==> config.mk <==
export PLATFORM = ihp-sg13g2
export DESIGN_NAME = mem_stage_responder
export DESIGN_NICKNAME = d
export VERILOG_FILES = /design/src/rtl/arm_pkg.sv /design/src/rtl/mem_wait_counter.sv /design/src/rtl/mem_stage_responder.sv
export SDC_FILE = /design/constraint.sdc
export NUM_CORES = 1
export LEC_CHECK = 0
export ABC_AREA = 1
export BUFFER_PORTS_ARGS = -buffer_cell sg13g2_buf_2
export CORE_UTILIZATION = 43
export CTS_CLUSTER_DIAMETER = 80
export DETAILED_ROUTE_END_ITERATION = 8
export HOLD_SLACK_MARGIN = 0.02
export PLACE_DENSITY = 0.76
export SYNTH_ARGS = -nofsm -noshare
export SYNTH_HDL_FRONTEND = slang
export SYNTH_SLANG_ARGS = --single-unit
==> constraint.sdc <==
create_clock -name clk -period 0.87 [get_ports clk]
set_input_delay 0.174 -clock clk [delete_from_list [all_inputs] [get_ports clk]]
set_output_delay 0.174 -clock clk [all_outputs]
set_load 0.01 [all_outputs]
==> src/rtl/arm_pkg.sv <==
// Shared definitions for the memory stage: data width, SRAM base mapping,
// memory-stage state encoding and the load/store op type that the control
// unit and the EX/MEM register also use.
package arm_pkg;

    localparam int unsigned DATA_W    = 32;
    localparam logic [31:0] BASE_ADDR = 32'd1024;

    typedef enum logic [1:0] {
        IDLE   = 2'd0,
        ACCESS = 2'd1,
        DONE   = 2'd2
    } mem_state_t;

    typedef enum logic [1:0] {
        MEM_NONE = 2'd0,
        MEM_RD   = 2'd1,
        MEM_WR   = 2'd2
    } mem_op_t;

    // Store has priority when decode raises both enables.
    function automatic mem_op_t decode_op(input logic r_en, input logic w_en);
        if (w_en) begin
            return MEM_WR;
        end
        if (r_en) begin
            return MEM_RD;
        end
        return MEM_NONE;
    endfunction

endpackage

==> src/rtl/mem_wait_counter.sv <==
// Loadable down-counter with a zero flag. Stops at zero; load has priority
// over decrement. Generic enough for other multi-cycle units.
module mem_wait_counter #(
    parameter int unsigned CNT_W = 4
) (
    input  logic             clk,
    input  logic             rst_n,
    input  logic             load,
    input  logic [CNT_W-1:0] load_value,
    input  logic             dec,
    output logic             zero
);

    localparam logic [CNT_W-1:0] ONE = CNT_W'(1);

    logic [CNT_W-1:0] count;

    // Count register: load, else decrement while non-zero.
    always_ff @(posedge clk or negedge rst_n) begin
        if (!rst_n) begin
            count <= '0;
        end else if (load) begin
            count <= load_value;
        end else if (dec && (count != '0)) begin
            count <= count - ONE;
        end
    end

    assign zero = (count == '0);

endmodule

==> src/rtl/mem_stage_responder.sv <==
// Memory-stage responder: takes one LDR/STR word request from EX/MEM, runs a
// fixed wait-state access on the external SRAM and holds ready low / freeze
// high until the access has completed.
// Optional feature: define MEM_READ_BYPASS_EN to add a single-entry buffer of
// the last completed read, giving 1-cycle hits without touching the SRAM.
module mem_stage_responder #(
    parameter int unsigned DATA_W      = arm_pkg::DATA_W,
    parameter int unsigned SRAM_AW     = 17,
    parameter logic [31:0] BASE_ADDR   = arm_pkg::BASE_ADDR,
    parameter int unsigned WAIT_CYCLES = 4
) (
    input  logic               clk,
    input  logic               rst_n,
    input  logic               mem_r_en,
    input  logic               mem_w_en,
    input  logic [31:0]        address,
    input  logic [DATA_W-1:0]  wr_data,
    output logic [DATA_W-1:0]  rd_data,
    output logic               ready,
    output logic               freeze,
    output logic [SRAM_AW-1:0] sram_addr,
    output logic [DATA_W-1:0]  sram_wdata,
    input  logic [DATA_W-1:0]  sram_rdata,
    output logic               sram_we_n,
    output logic               sram_oe_n
);

    import arm_pkg::*;

    localparam int unsigned     CNT_W     = 4;
    localparam logic [CNT_W-1:0] WAIT_LOAD = CNT_W'(WAIT_CYCLES - 1);

    mem_state_t         state;
    mem_state_t         state_next;
    mem_op_t            op_q;
    mem_op_t            req_op;
    logic               req;
    logic [SRAM_AW-1:0] req_word;
    logic [SRAM_AW-1:0] addr_q;
    logic [DATA_W-1:0]  wdata_q;
    logic [DATA_W-1:0]  rd_data_q;
    logic               cnt_load;
    logic               cnt_dec;
    logic               cnt_zero;
    logic               byp_hit;
    logic               access_last;

    assign req      = mem_r_en | mem_w_en;
    assign req_op   = decode_op(mem_r_en, mem_w_en);
    // Byte-to-word mapping; wraps modulo 2^32 and aliases out-of-range addresses.
    assign req_word = SRAM_AW'((address - BASE_ADDR) >> 2);

    assign cnt_load    = (state == IDLE) && req;
    assign cnt_dec     = (state == ACCESS);
    assign access_last = (state == ACCESS) && cnt_zero;

    mem_wait_counter #(
        .CNT_W (CNT_W)
    ) u_wait_counter (
        .clk        (clk),
        .rst_n      (rst_n),
        .load       (cnt_load),
        .load_value (WAIT_LOAD),
        .dec        (cnt_dec),
        .zero       (cnt_zero)
    );

`ifdef MEM_READ_BYPASS_EN
    logic               byp_valid;
    logic [SRAM_AW-1:0] byp_word;
    logic [DATA_W-1:0]  byp_data;

    assign byp_hit = byp_valid && (byp_word == req_word);

    // Read buffer: refilled by every completed read, kept coherent by writes to the same word.
    always_ff @(posedge clk or negedge rst_n) begin
        if (!rst_n) begin
            byp_valid <= 1'b0;
            byp_word  <= '0;
            byp_data  <= '0;
        end else if (access_last) begin
            if (op_q == MEM_RD) begin
                byp_valid <= 1'b1;
                byp_word  <= addr_q;
                byp_data  <= sram_rdata;
            end else if ((op_q == MEM_WR) && (byp_word == addr_q)) begin
                byp_data  <= wdata_q;
            end
        end
    end
`else
    assign byp_hit = 1'b0;
`endif

    // State register.
    always_ff @(posedge clk or negedge rst_n) begin
        if (!rst_n) begin
            state <= IDLE;
        end else begin
            state <= state_next;
        end
    end

    // Next-state: a buffer hit skips the SRAM phase entirely.
    always_comb begin
        state_next = state;
        case (state)
            IDLE: begin
                if (req) begin
                    state_next = ((req_op == MEM_RD) && byp_hit) ? DONE : ACCESS;
                end
            end
            ACCESS: begin
                if (cnt_zero) begin
                    state_next = DONE;
                end
            end
            DONE:    state_next = IDLE;
            default: state_next = IDLE;
        endcase
    end

    // Request latch: captured only when a request is accepted in IDLE.
    always_ff @(posedge clk or negedge rst_n) begin
        if (!rst_n) begin
            op_q    <= MEM_NONE;
            addr_q  <= '0;
            wdata_q <= '0;
        end else if (cnt_load) begin
            op_q    <= req_op;
            addr_q  <= req_word;
            wdata_q <= wr_data;
        end
    end

    // Load result: captured on the last ACCESS cycle (or from the buffer on a hit).
    always_ff @(posedge clk or negedge rst_n) begin
        if (!rst_n) begin
            rd_data_q <= '0;
        end else if (access_last && (op_q == MEM_RD)) begin
            rd_data_q <= sram_rdata;
`ifdef MEM_READ_BYPASS_EN
        end else if ((state == IDLE) && (req_op == MEM_RD) && byp_hit) begin
            rd_data_q <= byp_data;
`endif
        end
    end

    // Outputs: handshake and SRAM strobes decoded from state and latched op.
    always_comb begin
        ready     = 1'b0;
        sram_we_n = 1'b1;
        sram_oe_n = 1'b1;
        case (state)
            IDLE:   ready = ~req;
            ACCESS: begin
                sram_we_n = ~(op_q == MEM_WR);
                sram_oe_n = ~(op_q == MEM_RD);
            end
            DONE:    ready = 1'b1;
            default: ready = 1'b0;
        endcase
    end

    assign freeze     = ~ready;
    assign rd_data    = rd_data_q;
    assign sram_addr  = addr_q;
    assign sram_wdata = wdata_q;

endmodule

==> results_dict.tcl, run 1 <==
set metrics [dict create \
    slew-limit-headroom_pct 91.4 \
    numCtsBuffers 17 \
    die-area_um2 25100 \
    drv_fanout 1 \
    die_w_um 158 \
    gp_congestion 0.556 \
    critical_path_class "register to register" \
    outcome "finished, violations left" \
    worst-path-max-fanout 8 \
    insertion_delay_ps 330 \
    drtPass1Iterations 4 \
    die_h_um 158 \
    grtUsageTotal_pct 7.20 \
    cts.clk_slew.worst_paths_ps 30 \
    worst_pin_slew_ps 215 \
    ant_nets 0 \
    seq_area_frac_synth_pct 66.5 \
    pwr-share-seq_pct 53.9 \
    nNetsFinal 632 \
    setup_viol 91 \
    fin_tns_setup_ps -11450 \
    fin_crit_sh_pct 127 \
    grt_pass1_wl_mm 20.4 \
    syn_area_um2 6550 \
    cp-end-kind "register" \
    power_density_nw_per_um2 1680 \
    timing_hold_violations_final 0 \
    rr_worst_depth 8 \
    syn_avg_cell_area_um2 26.6 \
    ios 185 \
    grt_setup_unrepaired "yes" \
    min_period_ps 1110 \
    vdd_drop_max_mv 60.1 \
    syn-instance-count 246 \
    violations "max-fanout violations, negative setup slack" \
    drv_slew 0 \
    p_switching_mw 3.72 \
    syn_nets 346 \
    p_leak_nw 408 \
    drive_above_1_share_pct 42.9 \
    grt-ovfl-total 0 \
    final_core_util_pct 66.4 \
    hpwl_mm 11.0 \
    tritoncts "built" \
    htree_levels 4 \
    hp-class "input pin to register" \
    holdWs_ps 40.8 \
    mostFrequentLayoutCells "181 x buf_2, 85 x dfrbpq_1, 70 x mux2_1, 48 x buf_1, 38 x dlygate4sd3_1" \
    grt_pass1_vias 2869 \
    max_freq_mhz 905 \
    port_buffers 169 \
    fin_worst_skew_ps 4.44 \
    critPathLaunchType "register" \
    grt_max_degree 17 \
    pwr-share-comb_pct 30.7 \
    dr_total_vias 2773 \
    drt_iter0_drc 86 \
    root_buffer "buf_4" \
    multiInputGateArea_um2 1900 \
    cts.sinks 89 \
    drc 0 \
    core-area_um2 14900 \
    routed_wl_mm 14.2 \
    ys_warn_count 1 \
    drv_cap 0 \
    cp.required_ps 1080 \
    pwr-share-clk_pct 15.4 \
    clockBufferDepth 2 \
    layout_commonest_cell "buf_2" \
    diodes 0 \
    area_growth_pct 50.6 \
    post_drt_wl_per_cell_um 26.0 \
    start_util_pct 44.1 \
    ys_types 27 \
    crit_arrival_ps 1310 \
    finalInstanceArea_um2 9870 \
    p_int_mw 12.9 \
    fillers 663 \
    dpl-instance-area_um2 8560 \
    swShare_pct 22.4 \
    reg2reg_setup_slack_ps -240 \
    postLayoutSetupSlackWorst_ps -235 \
    seqCellArea_um2 4370 \
    antenna_found_initial 0 \
    rows 32 \
    viasPerCell 5.09 \
    hold_path_depth 2 \
    num_tap_cells 0 \
    synth_flop_cell "dfrbpq_1" \
    synth-seq-cells 89 \
]
==> metal layers <==
| layer | global-route usage [%] | up-vias | routed length, µm |
|---|---|---|---|
| Metal3 | 11.5 | 17 | 6040 |
| Metal2 | 18.1 | 1252 | 8030 |
| Metal4 | 0 | 4 | 84 |
| Metal1 | - | 1500 | - |
| Metal5 | 0 | - | 26 |
==> power by group through the flow <==
stage,clock network (mW),registers [mW],logic (mW)
after global placement,0,8.95,4.64
after CTS,2.61,8.98,4.90
after detailed placement,0,9.01,4.74
after floorplan,0,9.28,1.87
final,2.55,8.97,5.10
after global routing,2.77,9.13,5.50
==> through the flow <==
| stage | instances | total power [mW] | setup WS, ps |
|---|---|---|---|
| after global placement | 469 | 13.6 | -110 |
| after detailed placement | 469 | 13.7 | -158 |
| final | 545 | 16.6 | -235 |
| after floorplan | 246 | 11.2 | -101 |
| after global routing | 545 | 17.4 | -290 |
| after CTS | 505 | 16.5 | -189 |
==> flip-flops by register name, indices dropped and copies added, names as in the netlist <==
signal	flops
op_q	2
rd_data	32
sram_addr	17
sram_wdata	32
state	2
u_wait_counter.count	4
==> path summary, 6_finish.rpt <==
check	startpoint	to
setup / recovery	state[1]	rd_data[31]
hold / removal	sram_rdata[22]	rd_data[22]
setup reg to reg	state[1]	rd_data[31]
hold reg to reg	sram_addr[9]	sram_addr[9]
max in group asynchronous	rst_n	u_wait_counter.count[2]
min in group asynchronous	rst_n	rd_data[20]
==> critical path, stage by stage, from the launching register on <==
cell and delay (ps):
dfrbpq_2 190, inv_4 30, nand2_2 50, inv_4 30
nand3_1 100, buf_1 100, or2_2 220, buf_2 120
mux2_2 140
==> cell type report <==
cell class                      count  share of cell area, %
Multi-Input combinational cell    131                   19.3
Clock buffer                       25                   4.56
Inverter                           15                  0.938
Clock inverter                      7                  0.386
Timing Repair Buffer              278                   30.6
Sequential cell                    89                   44.3
==> logic make-up after synthesis <==
kind of cell / after synthesis / share of synthesized area, %
DFF: 89 / 66.5
AOI/OAI and AO/OA: 18 / 2.74
xor gates and xnor gates: 5 / 1.11
and+or+nand+nor: 36 / 4.84
buffers and inverters: 26 / 4.79
muxes: 72 / 20.0
==> synth_stat cells, types with 2 or more instances <==
library cell	count	share of area (%)
dfrbpq_1	89	67
mux2_1	70	19
inv_1	13	1.1
nand2_1	13	1.4
a21oi_1	9	1.2
nor2_1	7	0.78
buf_2	6	0.83
nand3_1	5	0.69
o21ai_1	5	0.69
a21o_1	3	0.58
buf_16	3	2.1
xnor2_1	3	0.66
inv_4	2	0.33
mux2_2	2	0.61
nor3_2	2	0.50
or2_1	2	0.28
xor2_1	2	0.44
==> what timing repair did <==
item | CTS | global route
hold buffers | 0 | 38
setup buffers | 5 | 3
endpoints found under the setup margin | 87 | 91
gates resized for setup | 22 | 5
pin swaps | 5 | 3
endpoints found under the hold margin | 0 | 38
No activity file was read; power rests on OpenSTA's default activity.
==> run 2, diff against run 1 <==
--- a/config.mk
+++ b/config.mk
@@ -7,10 +7,10 @@
 export LEC_CHECK = 0
 export ABC_AREA = 1
-export BUFFER_PORTS_ARGS = -buffer_cell sg13g2_buf_2
-export CORE_UTILIZATION = 43
+export CORE_UTILIZATION = 54
 export CTS_CLUSTER_DIAMETER = 80
 export DETAILED_ROUTE_END_ITERATION = 8
+export DONT_BUFFER_PORTS = 1
 export HOLD_SLACK_MARGIN = 0.02
-export PLACE_DENSITY = 0.76
+export PLACE_DENSITY = 0.74
 export SYNTH_ARGS = -nofsm -noshare
 export SYNTH_HDL_FRONTEND = slang
==> constraint.sdc (replaced) <==
create_clock -name clk -period 0.87 [get_ports clk]
set_input_delay 0.2175 -clock clk [delete_from_list [all_inputs] [get_ports clk]]
set_output_delay 0.2175 -clock clk [all_outputs]
set_load 0.01 [all_outputs]
==> results_dict.tcl, run 2 (synthesized netlist as in run 1, its figures left out) <==
set metrics [dict create \
    clockBufferDepth 2 \
    min_period_ps 1130 \
    worst-path-max-fanout 2 \
    cp-end-kind "output port" \
    drive_above_1_share_pct 19.8 \
    cpPeakStageDelay_ps 190 \
    drv_slew 0 \
    violations "negative hold slack, max-fanout violations, negative setup slack" \
    ios 185 \
    max_freq_mhz 888 \
    mostFrequentLayoutCells "87 x dfrbpq_1, 75 x dlygate4sd3_1, 70 x mux2_1, 25 x buf_1, 21 x buf_8" \
    cts.sinks 89 \
    dpl-instance-area_um2 6780 \
    crit_chain "inv_4 -> nand2_2 -> inv_4 -> nand3_1 -> buf_1 -> buf_2" \
    start_util_pct 56.6 \
    drt_iter0_drc 150 \
    insertion_delay_ps 330 \
    slew-limit-headroom_pct 91.6 \
    gp_congestion 0.567 \
    die-area_um2 21100 \
    critPathLaunchType "register" \
    rows 28 \
    ant_nets 0 \
    core-area_um2 11600 \
    cts.clk_slew.worst_paths_ps 40 \
    grt_setup_unrepaired "yes" \
    drtPass1Iterations 4 \
    fin_tns_setup_ps -10570 \
    grt_pass1_vias 2524 \
    die_w_um 145 \
    grt_pass1_wl_mm 20.3 \
    area_growth_pct 40.7 \
    diodes 0 \
    multiInputGateArea_um2 1960 \
    viasPerCell 6.04 \
    reg2reg_setup_slack_ps -180 \
    vdd_drop_max_mv 26.3 \
    cp.required_ps 650 \
    layout_commonest_cell "dfrbpq_1" \
    power_density_nw_per_um2 1730 \
    postLayoutSetupSlackWorst_ps -257 \
    crit_buf_inv 4 \
    root_buffer "buf_4" \
    seqCellArea_um2 4360 \
    routed_wl_mm 14.4 \
    num_tap_cells 0 \
    outcome "finished, violations left" \
    hpwl_mm 8.80 \
    cpMaxStageDelayCell "dfrbpq_2" \
    p_leak_nw 256 \
    grtUsageTotal_pct 8.93 \
    fin_crit_sh_pct 129 \
    finalInstanceArea_um2 9220 \
    holdWs_ps -0.223 \
    grt-ovfl-total 0 \
    tritoncts "built" \
    fin_worst_skew_ps 2.60 \
    drc 0 \
    fillers 367 \
    timing_hold_violations_final 1 \
    hp-class "input pin to asynchronous set/reset pin" \
    worst_pin_slew_ps 210 \
    crit_arrival_ps 910 \
    antenna_found_initial 0 \
    nNetsFinal 483 \
    setup_viol 90 \
    post_drt_wl_per_cell_um 37.0 \
    critical_path_class "register to output port" \
    port_buffers 0 \
    htree_levels 4 \
    crit_top_cell "inv_4" \
    die_h_um 145 \
    dr_total_vias 2343 \
    drv_cap 0 \
    drv_fanout 1 \
    p_total_mw 16.0 \
    numCtsBuffers 17 \
    crit_family "buffers and inverters" \
    grt_max_degree 79 \
]
[run 2: path summary, 6_finish.rpt]
check                              startpoint  cells past startpoint             to
worst max-delay path                 state[1]                      6      sram_oe_n
worst min-delay path                    rst_n                      0    rd_data[15]
worst max register to register       state[1]                      8     rd_data[0]
worst min register to register  sram_addr[10]                      2  sram_addr[10]
max in group asynchronous               rst_n                      2     rd_data[2]
min in group clk                  address[12]                      2  sram_addr[10]
[run 2: worst reg2reg max path, stage by stage, from the launching register on]
cell and delay, ps:
dfrbpq_2 190, inv_4 30, nand2_2 60, inv_4 30
nand3_1 100, or2_2 190, buf_16 100, buf_16 80
mux2_2 150
[run 2: area by class of cell]
cell class	instances	share of cell area, %
inverters	15	1.18
multi-input cells	131	21.2
clock buffers	17	4.25
repair buffers	129	25.6
flip-flops and latches	89	47.3
clock inverters	7	0.413
[run 2: metal layers]
metal	wire, µm	GRT usage (%)	vias up
Metal1	-	-	1198
Metal4	226	0	0
Metal5	0	0	-
Metal2	8060	23.2	1118
Metal3	6080	13.7	27
[run 2: through the flow]
stage / cells / setup slack, ps / utilization (%)
finish: 388 / -257 / 79.6
global placement: 275 / -184 / 58.5
global route: 388 / -327 / 79.6
detailed placement: 275 / -204 / 58.5
CTS: 374 / -246 / 75.6
floorplan: 246 / -101 / -
[run 2: power breakdown]
| group | switching, mW | internal (mW) |
|---|---|---|
| sequential | 1.38 | 8.32 |
| combinational | 1.21 | 2.66 |
| clock | 0.998 | 1.41 |
| total | 3.59 | 12.4 |
[run 2: repair_timing]
item                                    4_1_cts  5_1_grt
hold endpoints to repair                     78       12
gates resized for setup                      42       34
endpoints found under the setup margin       91       90
hold buffers                                 67        8
setup buffers                                 8        5
pin swaps                                     6        7
